**config.mk**
```make
export PLATFORM = asap7
export DESIGN_NAME = ex_stage
export DESIGN_NICKNAME = d
export VERILOG_FILES = /design/src/rtl/ex_stage_pkg.sv /design/src/rtl/ex_stage_alu.sv /design/src/rtl/ex_stage.sv
export SDC_FILE = /design/constraint.sdc
export NUM_CORES = 1
export LEC_CHECK = 0
export ABC_AREA = 1
export BUFFER_PORTS_ARGS = -buffer_cell BUFx4_ASAP7_75t_R
export CAP_MARGIN = 20
export CORE_UTILIZATION = 50
export CORNER = TC
export DETAILED_ROUTE_END_ITERATION = 10
export PLACE_DENSITY = 0.73
export SYNTH_ARGS = -nofsm -noshare
export SYNTH_HDL_FRONTEND = slang
export SYNTH_SLANG_ARGS = --single-unit
export TNS_END_PERCENT = 50
```
**constraint.sdc**
```tcl
# times in ps, capacitances in fF
create_clock -name clk -period 910 [get_ports clk]
set_clock_uncertainty 20 [all_clocks]
set_input_delay 91 -clock clk [delete_from_list [all_inputs] [get_ports clk]]
set_output_delay 91 -clock clk [all_outputs]
set_load 2 [all_outputs]
```
**src/rtl/ex_stage_pkg.sv**
```systemverilog
// Shared pipeline encodings (ALU ops, branch/jump kinds, forward selects) and the EX/MEM register layout.
// Decode and hazard logic import the same constants so that every stage agrees on them.
package ex_stage_pkg;

    localparam logic [2:0] ALU_ADD  = 3'b000;
    localparam logic [2:0] ALU_SUB  = 3'b001;
    localparam logic [2:0] ALU_AND  = 3'b010;
    localparam logic [2:0] ALU_OR   = 3'b011;
    localparam logic [2:0] ALU_XOR  = 3'b100;
    localparam logic [2:0] ALU_SLT  = 3'b101;
    localparam logic [2:0] ALU_SLTU = 3'b110;
    localparam logic [2:0] ALU_SLL  = 3'b111;

    localparam logic [2:0] BR_NONE = 3'b000;
    localparam logic [2:0] BR_BEQ  = 3'b001;
    localparam logic [2:0] BR_BNE  = 3'b010;
    localparam logic [2:0] BR_BLT  = 3'b011;
    localparam logic [2:0] BR_BGE  = 3'b100;
    localparam logic [2:0] BR_BLTU = 3'b101;
    localparam logic [2:0] BR_BGEU = 3'b110;

    localparam logic [1:0] JMP_NONE = 2'b00;
    localparam logic [1:0] JMP_JAL  = 2'b01;
    localparam logic [1:0] JMP_JALR = 2'b10;

    localparam logic [1:0] FWD_REG = 2'b00;
    localparam logic [1:0] FWD_WB  = 2'b01;
    localparam logic [1:0] FWD_MEM = 2'b10;

    typedef struct packed {
        logic        regWrite;
        logic        memWrite;
        logic [1:0]  resultSrc;
        logic [31:0] aluResult;
        logic [31:0] writeData;
        logic [31:0] pcPlus4;
        logic [4:0]  rd;
    } exmem_t;

    // Code 11 is unused by the hazard unit and falls back to the register file value.
    function automatic logic [31:0] fwd_select(input logic [1:0]  sel,
                                               input logic [31:0] regVal,
                                               input logic [31:0] wbVal,
                                               input logic [31:0] memVal);
        case (sel)
            FWD_WB:  return wbVal;
            FWD_MEM: return memVal;
            default: return regVal;
        endcase
    endfunction

endpackage

```
**src/rtl/ex_stage_alu.sv**
```systemverilog
// 32-bit integer ALU for the execute stage; all arithmetic wraps modulo 2^32.
module alu
    import ex_stage_pkg::*;
(
    input  logic [31:0] SrcA,
    input  logic [31:0] SrcB,
    input  logic [2:0]  ALUControl,
    output logic [31:0] result
);

    always_comb begin
        result = '0;
        case (ALUControl)
            ALU_ADD:  result = SrcA + SrcB;
            ALU_SUB:  result = SrcA - SrcB;
            ALU_AND:  result = SrcA & SrcB;
            ALU_OR:   result = SrcA | SrcB;
            ALU_XOR:  result = SrcA ^ SrcB;
            ALU_SLT:  result = {31'b0, $signed(SrcA) < $signed(SrcB)};
            ALU_SLTU: result = {31'b0, SrcA < SrcB};
            ALU_SLL:  result = SrcA << SrcB[4:0];
            default:  result = '0;
        endcase
    end

endmodule

```
**src/rtl/ex_stage.sv**
```systemverilog
// Execute stage: operand forwarding, ALU, branch/jump resolution and the EX/MEM pipeline register.
// The redirect outputs are purely combinational and ignore clr/rst.
module ex_stage
    import ex_stage_pkg::*;
(
    input  logic        clk,
    input  logic        rst,
    input  logic        clr,
    input  logic        regWriteE,
    input  logic        memWriteE,
    input  logic        ALUSrcE,
    input  logic        luiE,
    input  logic [31:0] RD1E,
    input  logic [31:0] RD2E,
    input  logic [31:0] PCE,
    input  logic [31:0] PCPlus4E,
    input  logic [31:0] extImmE,
    input  logic [4:0]  RdE,
    input  logic [2:0]  ALUControlE,
    input  logic [2:0]  branchE,
    input  logic [1:0]  jumpE,
    input  logic [1:0]  resultSrcE,
    input  logic [1:0]  forwardAE,
    input  logic [1:0]  forwardBE,
    input  logic [31:0] ALUResultM_fwd,
    input  logic [31:0] resultW,
    output logic        PCSrcE,
    output logic [31:0] PCTargetE,
    output logic        regWriteM,
    output logic        memWriteM,
    output logic [1:0]  resultSrcM,
    output logic [31:0] ALUResultM,
    output logic [31:0] writeDataM,
    output logic [31:0] PCPlus4M,
    output logic [4:0]  RdM
);

    logic [31:0] srcA;
    logic [31:0] writeData;
    logic [31:0] srcB;
    logic [31:0] aluOut;
    logic [31:0] aluResult;
    logic        branchTaken;
    logic        jumpTaken;
    exmem_t      exmemNext;
    exmem_t      exmem;

    // Forwarding is applied even for x0; the hazard unit is responsible for not requesting it.
    assign srcA      = fwd_select(forwardAE, RD1E, resultW, ALUResultM_fwd);
    assign writeData = fwd_select(forwardBE, RD2E, resultW, ALUResultM_fwd);
    assign srcB      = ALUSrcE ? extImmE : writeData;

    alu u_alu (
        .SrcA       (srcA),
        .SrcB       (srcB),
        .ALUControl (ALUControlE),
        .result     (aluOut)
    );

    assign aluResult = luiE ? extImmE : aluOut;

    always_comb begin
        branchTaken = 1'b0;
        case (branchE)
            BR_BEQ:  branchTaken = (srcA == writeData);
            BR_BNE:  branchTaken = (srcA != writeData);
            BR_BLT:  branchTaken = ($signed(srcA) <  $signed(writeData));
            BR_BGE:  branchTaken = ($signed(srcA) >= $signed(writeData));
            BR_BLTU: branchTaken = (srcA <  writeData);
            BR_BGEU: branchTaken = (srcA >= writeData);
            default: branchTaken = 1'b0;
        endcase
    end

    assign jumpTaken = (jumpE == JMP_JAL) || (jumpE == JMP_JALR);
    assign PCSrcE    = branchTaken || jumpTaken;
    assign PCTargetE = (jumpE == JMP_JALR) ? ((srcA + extImmE) & ~32'd1) : (PCE + extImmE);

    assign exmemNext = '{regWrite:  regWriteE,
                         memWrite:  memWriteE,
                         resultSrc: resultSrcE,
                         aluResult: aluResult,
                         writeData: writeData,
                         pcPlus4:   PCPlus4E,
                         rd:        RdE};

    // clr wins over a normal load so a flushed instruction never reaches MEM.
    always_ff @(posedge clk or posedge rst) begin
        if (rst) begin
            exmem <= '0;
        end else if (clr) begin
            exmem <= '0;
        end else begin
            exmem <= exmemNext;
        end
    end

    assign regWriteM  = exmem.regWrite;
    assign memWriteM  = exmem.memWrite;
    assign resultSrcM = exmem.resultSrc;
    assign ALUResultM = exmem.aluResult;
    assign writeDataM = exmem.writeData;
    assign PCPlus4M   = exmem.pcPlus4;
    assign RdM        = exmem.rd;

endmodule

```
**asap7_excerpts/config.mk**
```make
# Some lines of asap7/config.mk
# A value set with ?= is a default, which the design's own settings replace.
export DONT_USE_CELLS          = *x1p*_ASAP7* *xp*_ASAP7*
export DONT_USE_CELLS          += SDF* ICG*
export MIN_ROUTING_LAYER       ?= M2
export MIN_CLK_ROUTING_LAYER   ?= M4
export MAX_ROUTING_LAYER       ?= M7
```
**asap7_excerpts/tech.lef**
```lef
# Some lines of asap7/lef/asap7_tech_1x_201209.lef
LAYER M1
  TYPE ROUTING ;
  DIRECTION VERTICAL ;
  PITCH 0.036 ;
  WIDTH 0.018 ;
END M1
LAYER M2
  TYPE ROUTING ;
  DIRECTION HORIZONTAL ;
  WIDTH 0.018 ;
  PITCH 0.045 0.036 ;
END M2
LAYER M3
  TYPE ROUTING ;
  DIRECTION VERTICAL ;
  PITCH 0.036 ;
  WIDTH 0.018 ;
END M3
LAYER M4
  TYPE ROUTING ;
  DIRECTION HORIZONTAL ;
  PITCH 0.048 ;
  WIDTH 0.024 ;
END M4
LAYER M5
  TYPE ROUTING ;
  DIRECTION VERTICAL ;
  PITCH 0.048 ;
  WIDTH 0.024 ;
END M5
LAYER M6
  TYPE ROUTING ;
  DIRECTION HORIZONTAL ;
  PITCH 0.064 ;
  WIDTH 0.032 ;
END M6
LAYER M7
  TYPE ROUTING ;
  DIRECTION VERTICAL ;
  PITCH 0.064 ;
  WIDTH 0.032 ;
  TYPE ROUTING ;
  DIRECTION VERTICAL ;
END M7
# Some lines of asap7/lef/asap7sc7p5t_28_R_1x_220121a.lef
SITE asap7sc7p5t
  CLASS CORE ;
  SIZE 0.054 BY 0.270 ;
END asap7sc7p5t
```
**asap7_excerpts/setRC.tcl**
```tcl
# Some lines of asap7/setRC.tcl
# kohm/um and fF/um, for estimates until the routed wires are extracted.
set_layer_rc -layer M2 -resistance 4.62311E-02 -capacitance 1.84542E-01
set_layer_rc -layer M3 -resistance 3.63251E-02 -capacitance 1.53955E-01
set_layer_rc -layer M4 -resistance 2.03083E-02 -capacitance 1.89434E-01
set_layer_rc -layer M5 -resistance 1.93005E-02 -capacitance 1.71593E-01
set_layer_rc -layer M6 -resistance 1.18619E-02 -capacitance 1.76146E-01
set_layer_rc -layer M7 -resistance 1.25311E-02 -capacitance 1.47030E-01
set_wire_rc -signal -resistance 3.23151E-02 -capacitance 1.73323E-01
set_wire_rc -clock -resistance 5.13971E-02 -capacitance 1.44549E-01
```
**asap7_excerpts/cells.lib**
```liberty
/* Parts of the Liberty data used for synthesis and timing (excerpt, values as in the source).
   Cells: for some kinds of gate, the type with the most instances after synthesis (run 1). It also
   covers part of the worst setup path after layout (run 1). Delay tables are given for some arcs of
   that path, cut to the rows and columns near its slews and loads. Of an arc's conditions, only
   those that set its delay on the path are kept. Units and nominal conditions, the same in each
   file, are given once. Everything else is left out. */
/* asap7/lib/NLDM/asap7sc7p5t_AO_RVT_TT_nldm_211120.lib.gz */
library (asap7sc7p5t_AO_RVT_TT_nldm_211120) {
  delay_model : table_lookup;
  capacitive_load_unit (1,ff);
  leakage_power_unit : "1pW";
  time_unit : "1ps";
  voltage_unit : "1V";
  nom_temperature : 25;
  nom_voltage : 0.7;
  operating_conditions (PVT_0P7V_25C) {
    process : 1;
    temperature : 25;
    voltage : 0.7;
  }
  lu_table_template (delay_template_7x7_x1) {
    variable_1 : input_net_transition;
    variable_2 : total_output_net_capacitance;
  }
  cell (AOI21x1_ASAP7_75t_R) {
    area : 0.11664;
    leakage_power () {
      value : 126.959;
    }
    pin (Y) {
      direction : output;
      function : "(!A1 * !B) + (!A2 * !B)";
      timing () {
        related_pin : "A2";
        timing_sense : negative_unate;
        timing_type : combinational;
        cell_rise (delay_template_7x7_x1) {
          index_1 ("20, 40");
          index_2 ("1.44, 2.88, 5.76, 11.52");
          values ( \
            "17.1697, 22.8172, 33.9947, 56.2696", \
            "21.3561, 27.8388, 39.3208, 61.6117" \
          );
        }
      }
    }
    pin (A1) {
      direction : input;
      capacitance : 1.11252;
      rise_capacitance : 1.09883;
      fall_capacitance : 1.11252;
    }
    pin (A2) {
      direction : input;
      capacitance : 0.963289;
      rise_capacitance : 0.963289;
      fall_capacitance : 0.962465;
    }
    pin (B) {
      direction : input;
      capacitance : 1.13437;
      rise_capacitance : 1.13437;
      fall_capacitance : 1.1324;
    }
  }
}
/* asap7/lib/NLDM/asap7sc7p5t_INVBUF_RVT_TT_nldm_220122.lib.gz */
library (asap7sc7p5t_INVBUF_RVT_TT_nldm_211120) {
  lu_table_template (delay_template_7x7_x1) {
    variable_1 : input_net_transition;
    variable_2 : total_output_net_capacitance;
  }
  cell (BUFx4_ASAP7_75t_R) {
    area : 0.10206;
    pin (Y) {
      direction : output;
      function : "A";
      timing () {
        related_pin : "A";
        timing_sense : positive_unate;
        timing_type : combinational;
        cell_fall (delay_template_7x7_x1) {
          index_1 ("10, 20, 40");
          index_2 ("2.88, 5.76");
          values ( \
            "27.8941, 31.5193", \
            "31.4725, 35.1102", \
            "38.9116, 42.5448" \
          );
        }
      }
    }
    pin (A) {
      direction : input;
      capacitance : 0.538751;
      rise_capacitance : 0.538751;
      fall_capacitance : 0.538594;
    }
  }
  cell (INVx1_ASAP7_75t_R) {
    area : 0.04374;
    leakage_power () {
      value : 51.1588;
    }
    pin (Y) {
      direction : output;
      function : "!A";
    }
    pin (A) {
      direction : input;
      capacitance : 0.619928;
      rise_capacitance : 0.619928;
      fall_capacitance : 0.619647;
    }
  }
}
/* asap7/lib/NLDM/asap7sc7p5t_OA_RVT_TT_nldm_211120.lib.gz */
library (asap7sc7p5t_OA_RVT_TT_nldm_211120) {
  lu_table_template (delay_template_7x7_x1) {
    variable_1 : input_net_transition;
    variable_2 : total_output_net_capacitance;
  }
  cell (OAI21x1_ASAP7_75t_R) {
    area : 0.11664;
    leakage_power () {
      value : 140.085;
    }
    pin (Y) {
      direction : output;
      function : "(!A1 * !A2) + (!B)";
      timing () {
        related_pin : "A2";
        timing_sense : negative_unate;
        timing_type : combinational;
        cell_rise (delay_template_7x7_x1) {
          index_1 ("20, 40");
          index_2 ("1.44, 2.88");
          values ( \
            "17.2087, 22.8561", \
            "21.4119, 27.9083" \
          );
        }
      }
    }
    pin (A1) {
      direction : input;
      capacitance : 1.1124;
      rise_capacitance : 1.1124;
      fall_capacitance : 1.09705;
    }
    pin (A2) {
      direction : input;
      capacitance : 0.952497;
      rise_capacitance : 0.952497;
      fall_capacitance : 0.952422;
    }
    pin (B) {
      direction : input;
      capacitance : 1.25069;
      rise_capacitance : 1.24855;
      fall_capacitance : 1.25069;
    }
  }
}
/* asap7/lib/NLDM/asap7sc7p5t_SIMPLE_RVT_TT_nldm_211120.lib.gz */
library (asap7sc7p5t_SIMPLE_RVT_TT_nldm_211120) {
  lu_table_template (delay_template_7x7_x1) {
    variable_1 : input_net_transition;
    variable_2 : total_output_net_capacitance;
  }
  cell (FAx1_ASAP7_75t_R) {
    area : 0.20412;
    pin (CON) {
      direction : output;
      function : "(!A * !B) + (!A * !CI) + (!B * !CI)";
      timing () {
        related_pin : "CI";
        timing_sense : negative_unate;
        timing_type : combinational;
        when : "(!A * B)";
        cell_rise (delay_template_7x7_x1) {
          index_1 ("40, 80");
          index_2 ("1.44, 2.88, 5.76");
          values ( \
            "35.5839, 47.0042, 69.6555", \
            "46.6601, 60.2238, 83.0802" \
          );
        }
      }
    }
    pin (SN) {
      direction : output;
      function : "(A * B * !CI) + (A * !B * CI) + (!A * B * CI) + (!A * !B * !CI)";
    }
    pin (A) {
      direction : input;
      capacitance : 1.82696;
      rise_capacitance : 1.82329;
      fall_capacitance : 1.82696;
    }
    pin (B) {
      direction : input;
      capacitance : 1.99671;
      rise_capacitance : 1.99586;
      fall_capacitance : 1.99671;
    }
    pin (CI) {
      direction : input;
      capacitance : 1.49446;
      rise_capacitance : 1.4923;
      fall_capacitance : 1.49446;
    }
  }
  cell (NAND2x1_ASAP7_75t_R) {
    area : 0.08748;
    leakage_power () {
      value : 91.2355;
    }
    pin (Y) {
      direction : output;
      function : "(!A) + (!B)";
    }
    pin (A) {
      direction : input;
      capacitance : 0.990183;
      rise_capacitance : 0.990183;
      fall_capacitance : 0.953971;
    }
    pin (B) {
      direction : input;
      capacitance : 0.990331;
      rise_capacitance : 0.988843;
      fall_capacitance : 0.990331;
    }
  }
  cell (NOR2x1_ASAP7_75t_R) {
    area : 0.08748;
    leakage_power () {
      value : 82.0628;
    }
    pin (Y) {
      direction : output;
      function : "(!A * !B)";
    }
    pin (A) {
      direction : input;
      capacitance : 1.00136;
      rise_capacitance : 0.963743;
      fall_capacitance : 1.00136;
    }
    pin (B) {
      direction : input;
      capacitance : 1.01718;
      rise_capacitance : 1.01718;
      fall_capacitance : 1.01471;
    }
  }
  cell (NOR3x1_ASAP7_75t_R) {
    area : 0.16038;
    pin (Y) {
      direction : output;
      function : "(!A * !B * !C)";
      timing () {
        related_pin : "B";
        timing_sense : negative_unate;
        timing_type : combinational;
        cell_fall (delay_template_7x7_x1) {
          index_1 ("40, 80");
          index_2 ("0.72, 1.44, 2.88");
          values ( \
            "20.5131, 23.8804, 29.8955", \
            "27.4374, 32.2377, 39.9332" \
          );
        }
      }
    }
    pin (A) {
      direction : input;
      capacitance : 1.31584;
      rise_capacitance : 1.31584;
      fall_capacitance : 1.31276;
    }
    pin (B) {
      direction : input;
      capacitance : 1.27821;
      rise_capacitance : 1.22697;
      fall_capacitance : 1.27821;
    }
    pin (C) {
      direction : input;
      capacitance : 1.2352;
      rise_capacitance : 1.17855;
      fall_capacitance : 1.2352;
    }
  }
}
```
Use of the excerpt's cells after synthesis (run 1)
Instances and area
  INVx1: number 579, area of all instances 25.325 sq um
  NOR2x1: number 375, area of all instances 32.805 sq um
  OAI21x1: number 318, area of all instances 37.092 sq um
  AOI21x1: number 301, area of all instances 35.109 sq um
  NAND2x1: number 286, area of all instances 25.019 sq um
  NOR3x1: number 21, area of all instances 3.368 sq um
  FAx1: number 3, area of all instances 0.612 sq um
  BUFx4: number 1, area of all instances 0.102 sq um
  types not in the excerpt (34): number 1260, area of all instances 169.638 sq um
  all cells: number 3144, area of all instances 329.071 sq um

Cell delays on the worst setup path of the routed design (run 1)
Loads are pin plus wire capacitance. Wire resistance can move a delay away from a plain table lookup.
Launch
  path kind: input to output
  input arrival: 91.0 ps
Arcs
  BUFx4: arc A -> Y, edge in and out rise -> rise, wire delay to the input 0.2 ps, slew at the input 0.7 ps, fanout 14, load capacitance 21.30 fF, cell delay 40.5 ps
  INVx4: arc A -> Y, edge in and out rise -> fall, wire delay to the input 4.8 ps, slew at the input 59.2 ps, fanout 13, load capacitance 19.24 fF, cell delay 36.1 ps
  NAND2x2: arc B -> Y, edge in and out fall -> rise, wire delay to the input 0.8 ps, slew at the input 48.2 ps, fanout 17, load capacitance 22.15 fF, cell delay 62.6 ps
  OAI22x1: arc A1 -> Y, edge in and out rise -> fall, wire delay to the input 1.1 ps, slew at the input 115.4 ps, fanout 1, load capacitance 2.10 fF, cell delay 35.2 ps
  NOR2x2: arc B -> Y, edge in and out fall -> rise, wire delay to the input 0.2 ps, slew at the input 40.3 ps, fanout 6, load capacitance 7.40 fF, cell delay 31.2 ps
  INVx2: arc A -> Y, edge in and out rise -> fall, wire delay to the input 0.3 ps, slew at the input 42.4 ps, fanout 7, load capacitance 10.60 fF, cell delay 33.0 ps
  FAx1: arc CI -> CON, edge in and out fall -> rise, wire delay to the input 0.4 ps, slew at the input 46.3 ps, fanout 2, load capacitance 2.01 fF, cell delay 42.0 ps
  NOR3x1: arc B -> Y, edge in and out rise -> fall, wire delay to the input 0.1 ps, slew at the input 58.7 ps, fanout 1, load capacitance 1.07 fF, cell delay 25.7 ps
  AOI21x1: arc A2 -> Y, edge in and out fall -> rise, wire delay to the input 0.1 ps, slew at the input 25.7 ps, fanout 4, load capacitance 3.41 fF, cell delay 26.2 ps
  NOR2x1: arc A -> Y, edge in and out rise -> fall, wire delay to the input 0.3 ps, slew at the input 38.0 ps, fanout 2, load capacitance 2.28 fF, cell delay 24.7 ps
  OAI21x1: arc A2 -> Y, edge in and out fall -> rise, wire delay to the input 0.5 ps, slew at the input 26.8 ps, fanout 2, load capacitance 2.20 fF, cell delay 21.6 ps
  AND2x2: arc B -> Y, edge in and out rise -> rise, wire delay to the input 0.4 ps, slew at the input 28.6 ps, fanout 2, load capacitance 1.38 fF, cell delay 26.1 ps
  INVx1: arc A -> Y, edge in and out rise -> fall, wire delay to the input 0.1 ps, slew at the input 11.9 ps, fanout 3, load capacitance 2.36 fF, cell delay 13.7 ps
  AO21x1: arc A1 -> Y, edge in and out fall -> fall, wire delay to the input 0.1 ps, slew at the input 19.1 ps, fanout 3, load capacitance 3.04 fF, cell delay 32.8 ps
  AOI21x1: arc A2 -> Y, edge in and out fall -> rise, wire delay to the input 0.3 ps, slew at the input 25.8 ps, fanout 1, load capacitance 1.60 fF, cell delay 19.0 ps
  XOR2x1: arc A -> Y, edge in and out rise -> rise, wire delay to the input 0.1 ps, slew at the input 22.9 ps, fanout 1, load capacitance 1.08 fF, cell delay 24.3 ps
  OAI21x1: arc A2 -> Y, edge in and out rise -> fall, wire delay to the input 0.1 ps, slew at the input 18.3 ps, fanout 1, load capacitance 0.63 fF, cell delay 10.5 ps
  BUFx4: arc A -> Y, edge in and out fall -> fall, wire delay to the input 0.0 ps, slew at the input 18.1 ps, fanout 1, load capacitance 2.70 fF, cell delay 30.5 ps
End of the path
  data arrival time: 637.0 ps
  data required time: 799.0 ps
  path slack: 162.0 ps

==> results of run 1 <==
==> metrics by stage <==
stage                     hold slack (ps)  instances
final                                24.4       3805
after CTS                            23.9       3805
after floorplan                      73.0       3248
after detailed placement             99.1       3789
after global placement               98.7       3789
after global routing                 20.2       3805
==> Yosys cell counts, drive strengths merged, types with 15 or more instances <==
library cell	number	area share, %
OA21	56	1.7
AND3	72	1.9
OR3	20	0.53
DFFASRHQN	105	12
OAI22	50	2.2
XOR2	100	4.9
AO21	210	5.6
AOI22	34	1.5
AOI21	301	11
NOR3	21	1.0
XNOR2	17	0.83
OR2	15	0.40
INV	610	8.3
NOR2	416	12
AO221	16	0.71
AOI221	17	1.1
AND2	217	5.8
NAND2	326	9.4
OAI21	318	11
BUF	99	2.7
NAND3	69	3.4
==> worst paths after layout <==
| path | start | endpoint | slack (ps) | cells past startpoint |
|---|---|---|---|---|
| max in group asynchronous | rst | writeDataM[26]$_DFF_PP0_ | 677 | 3 |
| setup / recovery | forwardAE[0] | PCTargetE[22] | 162 | 18 |
| hold / removal | RdE[2] | RdM[2]$_DFF_PP0_ | 24 | 3 |
| min in group asynchronous | rst | PCPlus4M[23]$_DFF_PP0_ | 45 | 2 |
==> worst max-delay path, stage by stage <==
cell,delay [ps]
BUFx4,41
INVx4,36
NAND2x2,63
OAI22x1,35
NOR2x2,31
INVx2,33
FAx1,42
NOR3x1,26
AOI21x1,26
NOR2x1,25
OAI21x1,22
AND2x2,26
INVx1,14
AO21x1,33
AOI21x1,19
XOR2x1,24
OAI21x1,10
BUFx4,30
==> sequential cells by signal (all words and copies together), names as in the netlist <==
signal      flops
resultSrcM      2
RdM             5
ALUResultM     32
writeDataM     32
PCPlus4M       32
memWriteM       1
regWriteM       1
==> power breakdown <==
part | internal, uW | total (uW) | switching [uW]
Combinational | 267 | 688 | 421
Clock | 41.6 | 103 | 61.4
Sequential | 106 | 109 | 2.96
Total | 415 | 900 | 485
==> cells in the final DEF (no fill, tap or decap), types with 99 or more instances in the layout <==
cell	count
XOR2x2	99
OAI21x1	318
AOI21x1	301
DFFASRHQNx1	105
INVx1	576
NAND2x1	286
BUFx4	387
AO21x1	210
NOR2x1	375
AND2x2	217
TIEHIx1	105
==> per-layer routing <==
layer	vias to the layer above	share of wire [%]	global-route usage, %
M2	15106	34	34.3
M3	2000	47	30.3
M6	0	0.021	0
M4	302	15	5.62
M5	2	3.8	3.66
M1	10877	-	-
M7	-	0	0
==> area by class of cell <==
type	instances	area, um^2	area share (%)
clock buffers	9	1.57	0.419
multi-input cells	2329	253	67.3
flip-flops and latches	105	39.8	10.6
inverters	610	27.3	7.27
repair buffers	404	41.0	10.9
clock inverters	7	1.72	0.458
tie cells	105	4.59	1.22
well taps	236	6.88	1.83
==> cells by family after synthesis <==
group	after synthesis	share of synthesized area [%]
fa+ha+maj	17	0.744
flops	105	12.1
buf+inv	709	11.0
xor+xnor	117	5.71
compound gates	1035	36.2
simple gates	1160	34.3
other cells	1	0.0133
==> impl_summary.txt, run 1 <==
----------------------------------------------------
[Global routing]
  Via count of the first global-routing pass ... 25244
  Pin count of the biggest net entering global routing ... 63
  First-pass GRT wire length ... 14300 um
  Overflow left after global routing ... 0
  Aggregate global-route resource usage ... 15.2%

[Clocking]
  Num Clock Sinks ... 105
  Total of hold buffers inserted after clock tree synthesis ... 0
  TritonCTS clock tree ... done
  Total clock buffers created by CTS ... 9
  Clock-pin transition on the worst setup and hold timing paths ... 29 ps
  Postcts setup bufs ... 0
  Count of H-tree levels built during CTS ... 3
  Clock root buffer ... BUFx8
  Number of buffers between clock root and the deepest sink ... 2
  Resized cells post-CTS ... 0

[Place]
  Placed wire-length estimate ... 8510 um
  Post-Place Setup Slack ... 172 ps
  I/O Buffers ... 387
  Area of placed instances ... 373 um^2
  Routability congestion estimate from global placement ... 0.655

[STA]
  Post-route fraction of the period consumed by the critical path ... 82.2%
  Setup TNS ... 0 ps
  Final critical delay including setup and external delays ... 748 ps
  Slew @ Worst Pin ... 248 ps
  Setup repair after global routing missed its margin ... false
  Finish-stage setup viols ... 0
  Final max-slew violation count ... 0
  Final hold vios ... 0
  Fmax ... 1.34 GHz
  Worst-case setup margin in the final layout ... 162 ps
  Max_slew headroom ... 22.6%

[Synth]
  Synth Instances ... 3144
  Most instantiated flip-flop cell in the synthesis netlist ... DFFASRHQNx1
  Combined area of all synthesized cells ... 329 um^2
  Mean cell area of the mapped netlist ... 0.105 um^2
  Share of flip-flops with an asynchronous set or reset after synthesis ... 100%
  Post-synthesis register bit count ... 105
  Proportion of synthesized chip area in sequential cells ... 12.1%
  Number of distinct library cells after synthesis ... 42
  YS warnings ... 1

[Floorplanning]
  Site row count ... 94
  Top Ports ... 388
  Core Box Area ... 650 um^2
  Die area ... 765 um^2
  Starting density of the core ... 50.7%
  Chip Width ... 27.7 um
  Floorplan die height ... 27.7 um

[Cells and area]
  # fillers ... 3920
  Area growth from synthesis to layout ... 14.3%
  Layout net count ... 3817
  Area of all placed cells without fillers ... 376 um^2
  Share of post-route cells with drive strength above 1 ... 27.0%
  Fraction of the core area covered by cells at the end of the flow ... 57.9%
  Number of antenna cells inserted ... 0

[Detailed routing]
  M2 wire length ... 3320 um
  Vias after detailed routing ... 28287
  Detailed-routed wire length on M4 ... 1410 um
  Total DRC errors in the routed layout ... 0
  Initial drt markers ... 463
  Wire per inst ... 2.55 um
  Sum of routed wire length over all layers ... 9710 um
  Pre-Repair DR Iteration Count ... 4
  Wire length on M3 ... 4600 um
  Vias per std cell ... 7.43
  Final ANT Viol Nets ... 0

[Worst setup path]
  Worst setup SP type ... input port
  Required time of the critical path ... 799 ps
  CP Capture Type ... output pin
  Critical path fanouts, max ... 17
  WS Path Type ... in2out
  Crit path DAT ... 637 ps

[Power and ir drop]
  Leakage ... 0.271 uW
  Power density over cell area ... 2390 mW/mm^2
  Total power ... 900 uW
  Maximum resistive drop on vdd ... 1.04 mV

[Hold path]
  Hold Path Class ... in2reg

[Job]
  Max capacitance violation total ... 0

[Run status]
  Run status ... complete, no violations

----------------------------------------------------
Power figures use the tool's default switching activity.
==> run 2: changes to the inputs <==
--- a/config.mk
+++ b/config.mk
@@ -11,7 +11,7 @@
 export CORE_UTILIZATION = 50
 export CORNER = TC
 export DETAILED_ROUTE_END_ITERATION = 10
-export PLACE_DENSITY = 0.73
+export PLACE_DENSITY = 0.76
 export SYNTH_ARGS = -nofsm -noshare
 export SYNTH_HDL_FRONTEND = slang
 export SYNTH_SLANG_ARGS = --single-unit
==> constraint.sdc (replaced) <==
# times in ps, capacitances in fF
create_clock -name clk -period 610 [get_ports clk]
set_clock_uncertainty 20 [all_clocks]
set_input_delay 61 -clock clk [delete_from_list [all_inputs] [get_ports clk]]
set_output_delay 61 -clock clk [all_outputs]
set_load 2 [all_outputs]
==> run 2 against run 1 <==
Sequential share of layout area fell by 0.22 points. Design area rose by 2.1%. Clock power rose by 50%.
==> impl_summary.txt, run 2 (synthesized netlist as in run 1, its figures left out) <==
----------------------------------------------------
[STA]
  Max_slew headroom ... 31.1% (+8.5 points)
  Post-route fraction of the period consumed by the critical path ... 97.0%
  Finish-stage setup viols ... 0 (unchanged)
  Worst-case setup margin in the final layout ... 18.4 ps (-144 ps)
  Setup repair after global routing missed its margin ... false
  Final max-slew violation count ... 0 (unchanged)
  Final hold vios ... 0 (unchanged)
  Final critical delay including setup and external delays ... 592 ps
  Setup TNS ... 0 ps (unchanged)
  Slew @ Worst Pin ... 221 ps (-27.1 ps)
  Fmax ... 1.69 GHz

[Detailed routing]
  Initial drt markers ... 488 (+5.4%)
  Final ANT Viol Nets ... 0 (unchanged)
  M2 wire length ... 3240 um (-2.4%)
  Wire length on M3 ... 4630 um (+0.56%)
  Pre-Repair DR Iteration Count ... 6 (+2)
  Total DRC errors in the routed layout ... 0 (unchanged)
  Detailed-routed wire length on M4 ... 1430 um (+1.1%)
  Sum of routed wire length over all layers ... 9710 um (about the same)
  Vias after detailed routing ... 28824 (+1.9%)
  Vias per std cell ... 7.41 (-0.33%)
  Wire per inst ... 2.50 um (-2.2%)

[Place]
  Instance count after placement with tap cells included ... 3830 (+1.1%)
  Routability congestion estimate from global placement ... 0.669 (+2.2%)
  Post-Place Setup Slack ... 15.0 ps (-157 ps)
  I/O Buffers ... 387 (unchanged)
  Placed wire-length estimate ... 8540 um (+0.25%)

[Hold path]
  Hold Path Class ... in2reg
  Count of cells along the worst hold path ... 3 (unchanged)
  Min-Delay Startpoint ... resultW[28]
  Hold Path End ... writeDataM[28]$_DFF_PP0_

[Cells and area]
  Area growth from synthesis to layout ... 16.7%
  Number of antenna cells inserted ... 0 (unchanged)
  Most frequent standard cell in the layout excluding fill and tap cells ... INVx1
  Fraction of the core area covered by cells at the end of the flow ... 59.1% (+1.2 points)
  Share of post-route cells with drive strength above 1 ... 28.7% (+1.7 points)
  Most used cells in the layout excluding fill and tap cells ... INVx1, BUFx4, NOR2x1, OAI21x1, AOI21x1
  Number of standard cells in the layout, taps in and fillers out ... 3890 (+2.2%)
  Layout net count ... 3902 (+2.2%)
  # fillers ... 3852 (-1.7%)

[Power and ir drop]
  Leakage ... 0.281 uW (+3.6%)
  Maximum resistive drop on vdd ... 2.05 mV (+98%)
  Power density over cell area ... 3540 mW/mm^2 (+48%)

[Global routing]
  First-pass GRT wire length ... 14400 um (+0.41%)
  Aggregate global-route resource usage ... 15.2% (about the same)
  Via count of the first global-routing pass ... 25907 (+2.6%)
  Pin count of the biggest net entering global routing ... 73 (+16%)
  Overflow left after global routing ... 0 (unchanged)

[Worst setup path]
  Crit path DAT ... 511 ps (-126 ps)
  WS Path Type ... in2out
  Highest cell delay on the worst timing path ... 51 ps (-11 ps)
  Required time of the critical path ... 529 ps (-270 ps)
  CP Capture Type ... output pin
  Critical path fanouts, max ... 7 (-10)
  Crit path cell chain ... BUFx4 -> XOR2x2 -> BUFx3 -> NOR2x2 -> NOR2x2 -> INVx2 -> NAND2x1 -> AND3x1 -> NAND2x1 -> OAI21x1 -> NAND2x1 -> AOI21x1 -> NOR2x1 -> OAI21x1 -> NAND2x1 -> NAND2x1 -> NOR2x1 -> OAI21x1 -> BUFx4
  Critical-path cell with the highest stage delay ... XOR2x2
  Largest delay contributor family on the critical path ... simple AND/OR/NAND/NOR gates
  Worst setup SP type ... input port
  Buffer and inverter count on the worst path ... 4 (-1)
  Most repeated library cell on the critical path ... NAND2x1

[Floorplanning]
  Floorplan die height ... 27.7 um (unchanged)
  Core Box Area ... 650 um^2 (unchanged)
  Starting density of the core ... 50.7% (unchanged)
  Chip Width ... 27.7 um (unchanged)
  Site row count ... 94 (unchanged)
  Die area ... 765 um^2 (unchanged)
  Top Ports ... 388 (unchanged)

[Clocking]
  Clock-pin transition on the worst setup and hold timing paths ... 25 ps (-3 ps)
  TritonCTS clock tree ... done
  Num Clock Sinks ... 105 (unchanged)
  Count of H-tree levels built during CTS ... 3 (unchanged)
  Total clock buffers created by CTS ... 9 (unchanged)
  Clock root buffer ... BUFx8
  Number of buffers between clock root and the deepest sink ... 2 (unchanged)

[Run status]
  Run status ... complete, no violations

[Job]
  Max capacitance violation total ... 0 (unchanged)

----------------------------------------------------
==> run 2: cell types whose count changed in the layout (fill, tap and decap cells not counted), sizes merged <==
cell	previous run	this run
BUF	413	498
CKINVDC	4	5
INV	613	612
==> run 2: worst max path at each step <==
stage / startpoint / endpoint / slack (ps) / depth (start not counted)
floorplan: forwardAE[0] / PCTargetE[22] / 65 / 17
global placement: forwardAE[0] / PCTargetE[22] / 19 / 18
detailed placement: forwardAE[0] / PCTargetE[22] / 15 / 18
CTS: forwardAE[0] / PCTargetE[22] / 14 / 18
global route: forwardAE[1] / PCTargetE[29] / 4 / 19
finish: forwardAE[1] / PCSrcE / 18 / 19
==> run 2: final cells by class <==
class	instances	area (um^2)	share of cell area, %
Timing Repair Buffer	489	48.9	12.7
Tap cell	236	6.88	1.79
Multi-Input combinational cell	2329	253	65.9
Clock buffer	9	1.57	0.410
Sequential cell	105	39.8	10.4
Tie cell	105	4.59	1.20
Clock inverter	7	1.92	0.501
Inverter	610	27.3	7.12
==> run 2: metrics by stage <==
step / hold slack, ps / total power, uW / area (um^2)
after global placement: 68.7 / 1190 / 377
after CTS: 4.14 / 1350 / 384
after global routing: 3.58 / 1410 / 384
after detailed placement: 69.1 / 1190 / 377
final: 7.74 / 1360 / 384
after floorplan: 43.0 / 990 / 334
==> run 2: repair_timing <==
item | 4_1_cts | 5_1_grt
endpoints found under the setup margin | 0 | 4
gates resized for setup | 0 | 2
setup buffers | 0 | 3
hold buffers | 41 | 0
hold endpoints to repair | 41 | 0
==> run 2: per-layer routing <==
layer	track usage [%]	share of wire, %	vias up
M7	0	0	-
M2	34.3	33	15323
M3	30.3	48	2121
M5	4.10	4.3	4
M1	-	-	11049
M6	0	0.021	0
M4	5.17	15	327
==> run 2: report_power, final <==
group | switching (uW) | internal (uW)
clock | 91.5 | 62.0
sequential | 4.28 | 158
combinational | 632 | 410
==> run 2: tightest hold or removal path: cells and delay by family <==
kind	cells	cell delay, ps
buffers and inverters	1	23
AOI/OAI and AO/OA	2	24
==> run 3: changes to the inputs <==
--- a/config.mk
+++ b/config.mk
@@ -8,8 +8,11 @@
 export ABC_AREA = 1
 export BUFFER_PORTS_ARGS = -buffer_cell BUFx4_ASAP7_75t_R
 export CAP_MARGIN = 20
+export CORE_ASPECT_RATIO = 2
+export CORE_MARGIN = 0.75
 export CORE_UTILIZATION = 50
 export CORNER = TC
+export CTS_CLUSTER_DIAMETER = 10
 export DETAILED_ROUTE_END_ITERATION = 10
 export PLACE_DENSITY = 0.76
 export SYNTH_ARGS = -nofsm -noshare
==> run 3 against run 2 <==
Count of clock-buffer cells in the layout is 1 higher. Via count is 0.77% higher. Maximum frequency is 1.2% lower. Sequential power hardly changed. First-iteration DRC count is 14% lower. Cell count is 1.1% higher. Wire length is 0.11% higher. Clock power hardly changed. Non-clock buffer count is 10 higher. Combinational power hardly changed. Flip-flop and latch count stayed put. Largest cell class unchanged.
==> impl_summary.txt, run 3 (synthesized netlist as in run 1, its figures left out) <==
----------------------------------------------------
[Power and ir drop]
  Proportion of power drawn by combinational gates ... 77.0% (+0.3 points)
  Power density over cell area ... 3540 mW/mm^2 (+0.13%)
  Maximum resistive drop on vdd ... 1.39 mV (-32%)
  Clock power frac ... 11.0% (-0.3 points)
  Cell-internal power ... 636 uW (+0.98%)
  Sequential group share of total power ... 11.9% (about the same)
  Switching fraction of total power ... 53.4% (-0.23 points)
  Sw power ... 729 uW (about the same)
  Leakage ... 0.282 uW (+0.25%)

[Global routing]
  Overflow left after global routing ... 0 (unchanged)
  Aggregate global-route resource usage ... 15.7% (+0.58 points)
  Pin count of the biggest net entering global routing ... 64 (-12%)
  Via count of the first global-routing pass ... 26332 (+1.6%)
  First-pass GRT wire length ... 14400 um (+0.20%)

[Cells and area]
  Sequential cell area ... 39.8 um^2 (unchanged)
  Share of post-route cells with drive strength above 1 ... 28.8% (+0.19 points)
  Area of the multi-input gates ... 253 um^2 (unchanged)
  Area of all placed cells without fillers ... 385 um^2 (+0.36%)
  Most used cells in the layout excluding fill and tap cells ... INVx1, BUFx4, NOR2x1, OAI21x1, AOI21x1
  Area growth from synthesis to layout ... 17.1%
  Number of antenna cells inserted ... 0 (unchanged)
  Layout net count ... 3912 (+0.26%)
  # fillers ... 3661 (-5.0%)
  Most frequent standard cell in the layout excluding fill and tap cells ... INVx1

[Detailed routing]
  Wire per inst ... 2.47 um (-0.96%)
  Initial drt markers ... 418 (-14%)
  Pre-Repair DR Iteration Count ... 7 (+1)
  Vias per std cell ... 7.39 (-0.30%)
  Final ANT Viol Nets ... 0 (unchanged)
  Sum of routed wire length over all layers ... 9720 um (+0.11%)
  Vias after detailed routing ... 29047 (+0.77%)
  Total DRC errors in the routed layout ... 0 (unchanged)

[Clocking]
  Num Clock Sinks ... 105 (unchanged)
  Number of buffers between clock root and the deepest sink ... 2 (unchanged)
  Clock root buffer ... BUFx8
  TritonCTS clock tree ... done
  Clock-pin transition on the worst setup and hold timing paths ... 21 ps (-4 ps)
  Total clock buffers created by CTS ... 9 (unchanged)
  Count of H-tree levels built during CTS ... 3 (unchanged)

[Worst setup path]
  Required time of the critical path ... 529 ps (about the same)
  Critical path fanouts, max ... 7 (unchanged)
  CP Capture Type ... output pin
  Crit path DAT ... 518 ps (+7 ps)
  Critical-path cell with the highest stage delay ... XOR2x2
  WS Path Type ... in2out
  Crit path cell chain ... BUFx4 -> XOR2x2 -> BUFx4f -> NOR2x1 -> NOR2x2 -> NAND2x1 -> NAND2x1 -> NOR2x1 -> NAND2x1 -> NOR2x1 -> OAI21x1 -> AND2x2 -> INVx1 -> AO21x1 -> AOI21x1 -> XOR2x1 -> OAI21x1 -> BUFx4
  Worst setup SP type ... input port
  Highest cell delay on the worst timing path ... 51 ps (about the same)

[Floorplanning]
  Top Ports ... 388 (unchanged)
  Chip Width ... 19.6 um (-29%)
  Starting density of the core ... 50.3% (-0.38 points)
  Die area ... 742 um^2 (-3.0%)
  Site row count ... 134 (+43%)
  Core Box Area ... 654 um^2 (+0.75%)
  Floorplan die height ... 37.8 um (+37%)

[STA]
  Setup TNS ... 0 ps (unchanged)
  Final hold vios ... 0 (unchanged)
  Max_slew headroom ... 2.35% (-29 points)
  Finish-stage setup viols ... 0 (unchanged)
  Fmax ... 1.67 GHz (-1.2%)
  Post-route fraction of the period consumed by the critical path ... 98.1% (+1.2 points)
  Final critical delay including setup and external delays ... 599 ps (+7.05 ps)
  Slew @ Worst Pin ... 312 ps (+91.9 ps)
  Setup repair after global routing missed its margin ... false
  Final max-slew violation count ... 0 (unchanged)

[Hold path]
  Count of cells along the worst hold path ... 3 (unchanged)
  Hold Path End ... memWriteM$_DFF_PP0_
  Hold Path Class ... in2reg
  Min-Delay Startpoint ... memWriteE

[Run status]
  Run status ... complete, no violations

[Place]
  I/O Buffers ... 387 (unchanged)
  Routability congestion estimate from global placement ... 0.695 (+3.8%)
  Placed wire-length estimate ... 8600 um (+0.81%)
  Area of placed instances ... 379 um^2 (+0.35%)

[Job]
  Max capacitance violation total ... 0 (unchanged)

----------------------------------------------------
-- run 3: cell types whose count changed in the layout (fill, tap and decap cells not counted), sizes merged --
cell / change
CKINVDC: -2
BUF: +11
INV: +1
-- run 3: layout make-up --
class                   instances  area share (%)
clock buffers                  10           0.454
clock inverters                 6           0.359
inverters                     610            7.09
multi-input cells            2329            65.7
flip-flops and latches        105            10.3
well taps                     268            2.03
tie cells                     105            1.19
repair buffers                499            12.9
-- run 3: routing by layer --
layer / global-route usage [%] / up-vias / routed length (um)
M1: - / 11067 / -
M2: 34.2 / 15489 / 3180
M3: 32.4 / 2219 / 4770
M4: 5.22 / 264 / 1330
M5: 4.68 / 4 / 429
M6: 0 / 4 / 0
M7: 0.141 / - / 10
-- run 3: through the flow --
step                std cells  setup WS (ps)  hold slack [ps]  util, %  power, uW
floorplan                3248           65.0             43.0        -        990
global placement         3867           16.2             68.7     57.8       1190
detailed placement       3867           8.70             69.1     57.8       1200
CTS                      3923           5.96            0.895     58.8       1350
global route             3932           1.60             2.05     58.9       1410
finish                   3932           11.4             3.08     58.9       1370
-- run 3: how the worst max path moves through the flow --
stage	startpoint	to	cells past startpoint
after detailed placement	forwardAE[0]	PCTargetE[22]	18
final	forwardAE[0]	PCTargetE[22]	18
after floorplan	forwardAE[0]	PCTargetE[22]	17
after CTS	forwardAE[0]	PCTargetE[22]	18
after global routing	forwardAE[0]	PCTargetE[22]	18
after global placement	forwardAE[0]	PCTargetE[22]	18
-- run 3: power groups by stage --
stage,Sequential (uW),Clock [uW],Combinational (uW)
floorplan,167,0,823
global placement,167,0,1020
detailed placement,167,0,1030
CTS,163,153,1040
global route,164,158,1090
finish,163,151,1050
-- run 3: worst max-delay path: cells and delay by family --
kind	cells	cell delay, ps
simple gates	8	178
buf+inv	4	106
compound gates	4	89
xor+xnor	2	77
-- run 3: repair_timing --
item | 4_1_cts | 5_1_grt
resized for setup | 0 | 2
endpoints found under the hold margin | 40 | 0
setup buffers | 0 | 9
endpoints found under the setup margin | 0 | 3
hold buffers | 40 | 0
